==> src/rtl/lemming_dig_arbiter.sv <==
// rtl/lemming_dig_arbiter.sv - round-robin shovel arbiter for four lemmings
// Moore FSM: grant, wait for digging ack, hold with a dig limit, one-cycle release.
module lemming_dig_arbiter #(
  parameter int ACK_WAIT = 4,
  parameter int MAX_DIG  = 64
) (
  input  logic       clk,
  input  logic       areset,
  input  logic [3:0] req,
  input  logic [3:0] digging,
  output logic [3:0] dig_grant,
  output logic [1:0] owner,
  output logic       busy,
  output logic       timeout
);

  typedef enum logic [1:0] {
    IDLE    = 2'd0,
    GRANT   = 2'd1,
    HOLD    = 2'd2,
    RELEASE = 2'd3
  } state_t;

  localparam logic [15:0] ACK_LAST = 16'(ACK_WAIT - 1);
  localparam logic [15:0] DIG_LAST = 16'(MAX_DIG - 1);

  state_t      state_q, state_d;
  logic [1:0]  owner_q, owner_d;
  logic [1:0]  ptr_q, ptr_d;
  logic [15:0] wait_q, wait_d;
  logic [15:0] hold_q, hold_d;
  logic        to_q, to_d;
  logic [1:0]  chosen;
  logic [1:0]  cand;

  // Scan from farthest to nearest so the requester closest after ptr wins.
  always_comb begin
    chosen = 2'd0;
    cand   = 2'd0;
    for (int i = 4; i >= 1; i--) begin
      cand = ptr_q + 2'(i);
      if (req[cand]) chosen = cand;
    end
  end

  always_comb begin
    state_d = state_q;
    owner_d = owner_q;
    ptr_d   = ptr_q;
    wait_d  = wait_q;
    hold_d  = hold_q;
    to_d    = 1'b0;
    case (state_q)
      IDLE: begin
        if (|req) begin
          state_d = GRANT;
          owner_d = chosen;
          wait_d  = 16'd0;
        end
      end
      GRANT: begin
        if (digging[owner_q]) begin
          state_d = HOLD;
          hold_d  = 16'd0;
        end else if (!req[owner_q]) begin
          state_d = RELEASE;
        end else if (wait_q == ACK_LAST) begin
          state_d = RELEASE;
          to_d    = 1'b1;
        end else begin
          wait_d = wait_q + 16'd1;
        end
      end
      HOLD: begin
        if (!digging[owner_q]) begin
          state_d = RELEASE;
        end else if (hold_q == DIG_LAST) begin
          state_d = RELEASE;
          to_d    = 1'b1;
        end else begin
          hold_d = hold_q + 16'd1;
        end
      end
      RELEASE: begin
        state_d = IDLE;
        ptr_d   = owner_q;
      end
      default: state_d = IDLE;
    endcase
  end

  always_ff @(posedge clk or posedge areset) begin
    if (areset) begin
      state_q <= IDLE;
      owner_q <= 2'd0;
      ptr_q   <= 2'd3;
      wait_q  <= 16'd0;
      hold_q  <= 16'd0;
      to_q    <= 1'b0;
    end else begin
      state_q <= state_d;
      owner_q <= owner_d;
      ptr_q   <= ptr_d;
      wait_q  <= wait_d;
      hold_q  <= hold_d;
      to_q    <= to_d;
    end
  end

  assign busy      = (state_q == GRANT) || (state_q == HOLD);
  assign dig_grant = busy ? (4'b0001 << owner_q) : 4'b0000;
  assign owner     = owner_q;
  assign timeout   = (state_q == RELEASE) && to_q;

endmodule

==> config.mk <==
export PLATFORM = asap7
export DESIGN_NAME = lemming_dig_arbiter
export DESIGN_NICKNAME = d
export VERILOG_FILES = /design/src/rtl/lemming_dig_arbiter.sv
export SDC_FILE = /design/constraint.sdc
export NUM_CORES = 1
export LEC_CHECK = 0
export BUFFER_PORTS_ARGS = -buffer_cell BUFx2_ASAP7_75t_R
export CORE_UTILIZATION = 25
export CORNER = WC
export DETAILED_ROUTE_END_ITERATION = 6
export GPL_ROUTABILITY_DRIVEN = 0
export SETUP_SLACK_MARGIN = 20.0
export SLEW_MARGIN = 10
export SYNTH_ARGS = -nofsm -noshare
export SYNTH_HDL_FRONTEND = slang
export SYNTH_SLANG_ARGS = --single-unit
==> constraint.sdc <==
# times in ps, capacitances in fF
create_clock -name clk -period 660 [get_ports clk]
set_input_delay 132 -clock clk [delete_from_list [all_inputs] [get_ports clk]]
set_output_delay 132 -clock clk [all_outputs]
set_load 10 [all_outputs]
==> results.ini, run 1 <==
[timing]
max-slew-margin-rel_pct = 35.1
timing.final.max_slew_violations = 0
setup_tns_ps = 0
worst-slew-pin-transition_ps = 208
rsz0062_at_grt = false
final.setup_skew_ps = 4.90
fmax_mhz = 1760
period_minus_slack_ps = 567
hold_viol = 0
worst_slack_ps = 92.9
fin_crit_sh_pct = 85.9
setup_viol = 0

[cts]
clk_latency_ps = 81
cts.reportedPaths.clkPinSlew_ps = 35
cts_tree = done
cts_sinks = 39
numCtsBuffers = 5
postCtsHoldBufs = 0
cts_setup_buffers = 0
h-tree-depth = 2
root_buffer = BUFx4
cts_resized = 0
cts_buffer_depth = 2

[pwr]
vdd_ir_drop_max_mv = 1.01
leakagePower_nw = 407
powerDensity_mw_per_mm2 = 4990

[placement]
pre_cts_ws_ps = 107
place_inst = 386
dp_hpwl_um = 460
io_buffer_count = 17
place_area_um2 = 39.6

[drt]
vias = 2462
vias_per_cell = 6.25
drt_first_pass_iters = 3
antenna_left = 0
drtIter0Drc = 31
wirelength_um = 636
wl_per_cell_um = 1.61
drc = 0

[global_routing]
grt_usage_pct = 4.12
grt-ovfl-total = 0
grt_pass1_wl_um = 1050
grt_max_degree = 31
grt_pass1_vias = 2277

[floorplanning]
initial_core_util_pct = 25.7
core_area_um2 = 137
die_x_um = 13.9
pin_count = 18
die-area_um2 = 192
rows = 43
die_h_um = 13.9

[cells_and_area]
diodes = 0
multiInputGateArea_um2 = 18.1
nFillCells = 649
fin_cells = 394
mostFrequentLayoutCells = DFFASRHQNx1 (39), TIEHIx1 (39), INVx1 (25)
layout-area-overhead-vs-synth_pct = 14.8
final_nets = 317
drive_gt1_share_pct = 24.0
seqCellArea_um2 = 14.8
stdcell_area_um2 = 40.4

[synthesis]
syn_avg_cell_area_um2 = 0.137
ys_ff_latch = 39
synth_area_leader_cell = DFFASRHQNx1
syn_area_um2 = 35.2
synthCells = 258
ys_types = 30
yosys_warnings = 1
synth.top_cell.area_share_pct = 42.0
synth-seq-area-share_pct = 42.0
ys_top_cells_by_area = DFFASRHQNx1 (42%), AND3x1 (5.0%), OA21x2 (4.9%)

[setup_path]
arrival_ps = 435
cp.required_ps = 528
start_kind = register
critical_path.max_fanout = 9
critPathKind = reg2out
end_kind = output pin

[outcome]
run_status = finished clean

[min_path]
hp-class = reg2reg

[run]
maxCapViolations = 0

-- worst paths after layout --
path                       startpoint            to  slack [ps]  depth (start not counted)
max in group asynchronous      areset     wait_q[4]         425                          3
min                         hold_q[6]     hold_q[6]          91                          1
max                        state_q[0]  dig_grant[0]          93                          4
min reg2reg                 hold_q[6]     hold_q[6]          91                          1
min in group asynchronous      areset    wait_q[11]          99                          2
max reg2reg                 hold_q[0]    hold_q[14]         102                          6
-- flip-flops by register name (all words and copies together), names as in the netlist --
name / cells
to_q: 1
state_q: 2
wait_q: 16
owner: 2
ptr_q: 2
hold_q: 16
-- power by group --
group          internal, mW  switching [mW]  leakage [nW]  total (mW)
sequential           0.0469          0.0133          75.4      0.0603
clock                0.0180          0.0177          14.4      0.0356
combinational        0.0377          0.0679           318       0.106
-- Yosys cell counts --
master / n
TIEHIx1: 1
OA211x2: 6
XNOR2x1: 1
AO32x1: 2
BUFx2: 12
AND3x1: 20
OR4x1: 8
BUFx4: 1
AND5x1: 2
XOR2x2: 3
NAND2x1: 13
INVx2: 1
AND4x1: 7
OR3x1: 16
NOR2x1: 13
OR4x2: 3
XNOR2x2: 3
OR2x2: 3
INVx1: 26
AOI21x1: 14
OAI22x1: 1
BUFx8: 1
DFFASRHQNx1: 39
AND2x2: 11
NAND3x1: 2
OA21x2: 17
OAI21x1: 12
NOR3x1: 2
OR5x1: 3
AO21x1: 15
-- final cells by class --
type	instances	area share (%)
multi-input combinational	177	44.6
sequential	39	36.6
tap	86	6.20
tie	39	4.22
timing repair buffer	18	3.25
inverter	27	2.99
clock buffer	8	2.13
-- per-stage QoR --
stage / total power [mW] / utilization [%] / hold slack, ps
final: 0.202 / 29.4 / 91.2
after global routing: 0.210 / 29.4 / 96.1
after CTS: 0.203 / 29.4 / 92.4
after detailed placement: 0.167 / 28.8 / 91.5
after global placement: 0.167 / 28.8 / 91.5
after floorplan: 0.158 / - / 84.8
-- routing by layer --
layer  up-vias  part of all wire [%]  routed length [um]  global-route usage [%]
M1         958                     -                   -                       -
M2        1395                    42                 266                    9.38
M3          83                    50                 317                    8.01
M4          26                   4.1                  26                    1.23
M5           0                   4.1                  26                    1.61
M6           0                     0                   0                       0
M7           -                     0                   0                       0
-- logic make-up (layout without fill, tap and decap cells) --
| kind of cell | after synthesis | after routing | share of synthesized area [%] |
|---|---|---|---|
| other | 1 | 39 | 0.124 |
| XOR/XNOR | 7 | 7 | 3.23 |
| flip-flops | 39 | 39 | 42.0 |
| AO/OA/AOI/OAI | 67 | 67 | 20.3 |
| buffers and inverters | 41 | 53 | 6.66 |
| AND/OR/NAND/NOR | 103 | 103 | 27.7 |
-- critical path, cell delays in order (launching register included) --
cell and delay [ps]:
DFFASRHQNx1 145, XNOR2x1 61, INVx1 43, AND3x1 43
BUFx2 59
No activity file was read; power rests on OpenSTA's default activity.
==> run 2: changes to the inputs <==
CORE_UTILIZATION = 40   (was 25)
==> results.ini, run 2 (synthesized netlist as in run 1, its figures left out) <==
[outcome]
run_status = finished clean

[min_path]
hp-class = in2async

[timing]
final.setup_skew_ps = 7.28  ; +2.38 ps
worst-slew-pin-transition_ps = 180  ; -28.0 ps
hold_viol = 0  ; unchanged
max-slew-margin-rel_pct = 43.8  ; +8.7 points
fin_crit_sh_pct = 86.8  ; +0.90 points
fmax_mhz = 1750  ; -1.0%
period_minus_slack_ps = 573  ; +5.93 ps
setup_viol = 0  ; unchanged
worst_slack_ps = 86.9  ; -5.93 ps
setup_tns_ps = 0  ; unchanged
timing.final.max_slew_violations = 0  ; unchanged
rsz0062_at_grt = false

[placement]
io_buffer_count = 17  ; unchanged
place_area_um2 = 39.0  ; -1.3%
pre_cts_ws_ps = 108  ; +0.365 ps
dp_hpwl_um = 463  ; +0.78%

[floorplanning]
die_h_um = 11.4  ; -18%
die_x_um = 11.4  ; -18%
pin_count = 18  ; unchanged
rows = 34  ; -21%
core_area_um2 = 85.8  ; -38%
die-area_um2 = 130  ; -33%
initial_core_util_pct = 41.1  ; +15 points

[cells_and_area]
nFillCells = 473  ; -27%
final_nets = 317  ; unchanged
layout-area-overhead-vs-synth_pct = 12.5
diodes = 0  ; unchanged
mostFrequentLayoutCells = DFFASRHQNx1 (39), TIEHIx1 (39), INVx1 (25)
stdcell_area_um2 = 39.6  ; -2.0%
top_regs = hold_q x16, wait_q x16
finish.utilization_pct = 46.2  ; +17 points
drive_gt1_share_pct = 24.0  ; unchanged

[drt]
wl_per_cell_um = 1.68  ; +4.1%
vias_per_cell = 6.56  ; +5.0%
drtIter0Drc = 62  ; +100%
wirelength_um = 632  ; -0.63%
antenna_left = 0  ; unchanged
drc = 0  ; unchanged
vias = 2466  ; +0.16%
drt_first_pass_iters = 4  ; +1

[cts]
cts_buffer_depth = 2  ; unchanged
postCtsHoldBufs = 0  ; unchanged
h-tree-depth = 2  ; unchanged
cts_setup_buffers = 0  ; unchanged
clk_latency_ps = 80  ; about the same
root_buffer = BUFx2
cts_tree = done
cts_sinks = 39  ; unchanged
numCtsBuffers = 5  ; unchanged
cts_resized = 0  ; unchanged
cts.reportedPaths.clkPinSlew_ps = 58  ; +23 ps

[run]
maxCapViolations = 0  ; unchanged

[setup_path]
end_kind = output pin
reg2reg_depth = 6  ; unchanged
arrival_ps = 441  ; +6 ps
critPathKind = reg2out
start_kind = register
cp.required_ps = 528  ; about the same
critical_path.max_fanout = 9  ; unchanged

[pwr]
vdd_ir_drop_max_mv = 2.13  ; +110%
powerDensity_mw_per_mm2 = 4890  ; -2.2%
fin_total_pwr_mw = 0.194  ; -4.1%
leakagePower_nw = 401  ; -1.6%

[global_routing]
grt_pass1_vias = 2257  ; -0.88%
grt_pass1_wl_um = 1040  ; -1.2%
grt_usage_pct = 6.35  ; +2.2 points
grt-ovfl-total = 0  ; unchanged
grt_max_degree = 22  ; -29%

==> run 2: where the power goes <==
part,total (mW),leakage (nW),switching [mW],internal [mW]
clock,0.0271,7.78,0.0188,0.00830
sequential,0.0600,75.4,0.0132,0.0467
combinational,0.107,318,0.0685,0.0377
==> run 2: path summary, 6_finish.rpt <==
| path | startpoint | end | slack, ps |
|---|---|---|---|
| worst min-delay path | areset | wait_q[14] | 76 |
| min in group clk | hold_q[6] | hold_q[6] | 90 |
| worst max register to register | hold_q[0] | hold_q[15] | 101 |
| worst min register to register | hold_q[6] | hold_q[6] | 90 |
| max in group asynchronous | areset | hold_q[14] | 426 |
| worst max-delay path | state_q[0] | dig_grant[0] | 87 |
==> run 2: final cells by class <==
cell class	instances	area, um2	area share, %
clock buffer	6	0.437	1.10
timing repair buffer	18	1.31	3.31
inverter	27	1.21	3.05
tap	68	1.98	5.00
sequential	39	14.8	37.3
clock inverter	2	0.146	0.368
multi-input combinational	177	18.1	45.5
tie	39	1.71	4.30
==> run 2: metrics by stage <==
stage / hold slack, ps / cells
6_report: 75.9 / 376
5_1_grt: 79.1 / 376
4_1_cts: 78.6 / 376
3_5_place_dp: 91.3 / 368
3_3_place_gp: 91.8 / 368
2_1_floorplan: 84.8 / 296
==> run 2: per-layer routing <==
layer / share of wire (%) / wire (um) / GRT usage (%)
M6: 0 / 0 / 0
M3: 49 / 310 / 12.6
M4: 7.1 / 45 / 1.76
M5: 2.5 / 16 / 1.46
M2: 41 / 259 / 15.1
M7: 0 / 0 / 0
==> run 2: worst max-delay path, cell delays in order (launching register included) <==
cell,delay [ps]
DFFASRHQNx1,152
XNOR2x1,62
INVx1,43
AND3x1,43
BUFx2,59
==> run 3: changes to the inputs <==
BUFFER_PORTS_ARGS = not set   (was -buffer_cell BUFx2_ASAP7_75t_R)
DONT_BUFFER_PORTS = 1   (was not set)
==> results.ini, run 3 (synthesized netlist as in run 1, its figures left out) <==
[setup_path]
cp.required_ps = 528  ; about the same
r2r-end = hold_q[14]
cpMaxStageDelayCell = DFFASRHQNx1
reg2reg_depth = 6  ; unchanged
slowest_delay_ps = 160  ; +9 ps
ff2ff_setup_slack_ps = 97  ; -4 ps
critPathKind = reg2out
start_kind = register
critical_path.max_fanout = 13  ; +4
crit_chain = INVx1 -> BUFx2 -> AND3x1
arrival_ps = 480  ; +39 ps
r2r-start = hold_q[0]
end_kind = output pin

[cells_and_area]
drive_gt1_share_pct = 20.4  ; -3.6 points
mostFrequentLayoutCells = DFFASRHQNx1 (39), TIEHIx1 (39), INVx1 (25)
final_nets = 303  ; -4.4%
stdcell_area_um2 = 38.8  ; -2.0%
top_regs = hold_q x16, wait_q x16
diodes = 0  ; unchanged
layout-area-overhead-vs-synth_pct = 10.3

[timing]
final.setup_skew_ps = 8.92  ; +1.64 ps
fin_crit_sh_pct = 92.7  ; +5.9 points
setup_viol = 0  ; unchanged
rsz0062_at_grt = false
fmax_mhz = 1630  ; -6.3%
period_minus_slack_ps = 612  ; +38.7 ps
setup_tns_ps = 0  ; unchanged
hold_viol = 0  ; unchanged
worst-slew-pin-transition_ps = 187  ; +7.51 ps
timing.final.max_slew_violations = 0  ; unchanged
max-slew-margin-rel_pct = 41.5  ; -2.3 points

[pwr]
leakagePower_nw = 389  ; -3.0%
combPwrFrac_pct = 52.2  ; -2.8 points
vdd_ir_drop_max_mv = 1.43  ; -33%
p_sw_mw = 0.0980  ; -2.4%
powerDensity_mw_per_mm2 = 5030  ; +3.1%
p_int_mw = 0.0971  ; +4.8%
clkPwrFrac_pct = 17.2  ; +3.2 points
switching_share_pct = 50.1  ; -1.8 points
power_frac_seq_pct = 30.7  ; -0.3 points

[global_routing]
grt_usage_pct = 6.28  ; -0.071 points
grt-ovfl-total = 0  ; unchanged
grt_max_degree = 27  ; +23%
grt_pass1_wl_um = 1030  ; -0.77%
grt_pass1_vias = 2176  ; -3.6%

[floorplanning]
die-area_um2 = 130  ; unchanged
core_area_um2 = 85.8  ; unchanged
pin_count = 18  ; unchanged
rows = 34  ; unchanged
die_x_um = 11.4  ; unchanged
die_h_um = 11.4  ; unchanged
initial_core_util_pct = 41.1  ; unchanged

[drt]
wl_per_cell_um = 1.72  ; +2.2%
wirelength_um = 622  ; -1.6%
antenna_left = 0  ; unchanged
vias_per_cell = 6.62  ; +0.96%
drt_first_pass_iters = 3  ; -1
drc = 0  ; unchanged
vias = 2397  ; -2.8%
drtIter0Drc = 43  ; -31%

[outcome]
run_status = finished clean

[cts]
cts_resized = 0  ; unchanged
cts_sinks = 39  ; unchanged
cts_buffer_depth = 2  ; unchanged
h-tree-depth = 2  ; unchanged
cts_setup_buffers = 0  ; unchanged
postCtsHoldBufs = 0  ; unchanged
clk_latency_ps = 80  ; about the same
cts.reportedPaths.clkPinSlew_ps = 56  ; -2 ps
root_buffer = BUFx2
cts_tree = done
numCtsBuffers = 5  ; unchanged

[min_path]
hp-class = in2async

[placement]
io_buffer_count = 0  ; -17
place_area_um2 = 38.0  ; -2.6%
dp_hpwl_um = 459  ; -0.80%

[run]
maxCapViolations = 0  ; unchanged

run 3: changes by cell type in the layout (fill, tap and decap cells not counted), sizes merged:
cell	change
INV	-1
BUF	-13
run 3: worst max-delay path by stage:
stage	cells past startpoint	from	to
CTS	3	owner[0]	dig_grant[1]
detailed placement	6	hold_q[0]	hold_q[15]
finish	3	owner[0]	dig_grant[1]
global placement	6	hold_q[0]	hold_q[15]
global route	3	owner[0]	dig_grant[1]
floorplan	8	owner[0]	wait_q[6]
run 3: through the flow:
step	cells	util (%)	total power, mW	hold slack (ps)	worst slack, ps
after detailed placement	354	44.3	0.163	91.0	108
after global placement	354	44.3	0.164	91.5	113
final	362	45.3	0.196	60.4	48.3
after floorplan	296	-	0.158	84.8	85.5
after CTS	362	45.3	0.197	57.4	43.5
after global routing	362	45.3	0.204	58.8	27.3
run 3: cell type report:
class                           instances  area, um2
Fill cell                             471       46.9
Tap cell                               68       1.98
Clock inverter                          1     0.0729
Sequential cell                        39       14.8
Inverter                               27       1.21
Timing Repair Buffer                    4      0.292
Clock buffer                            7      0.744
Tie cell                               39       1.71
Multi-Input combinational cell        177       18.1
run 3: critical path, delay by kind of cell (launching register included):
kind	cells	cell delay, ps
flops	1	160
buf+inv	2	122
simple gates	1	115
run 3: power groups by stage:
stage          logic, mW  clock network [mW]  registers [mW]
5_1_grt            0.107              0.0364          0.0610
2_1_floorplan      0.105                   0          0.0534
4_1_cts            0.102              0.0346          0.0600
3_5_place_dp       0.102                   0          0.0612
6_report           0.102              0.0336          0.0599
3_3_place_gp       0.102                   0          0.0611
run 3: routing by layer:
layer,wire [um],up-vias,global-route usage [%],part of all wire [%]
M7,0,-,0,0
M3,311,93,12.4,50
M5,15,0,1.49,2.4
M2,252,1358,14.6,41
M4,41,17,2.20,6.6
M1,-,929,-,-
M6,0,0,0,0
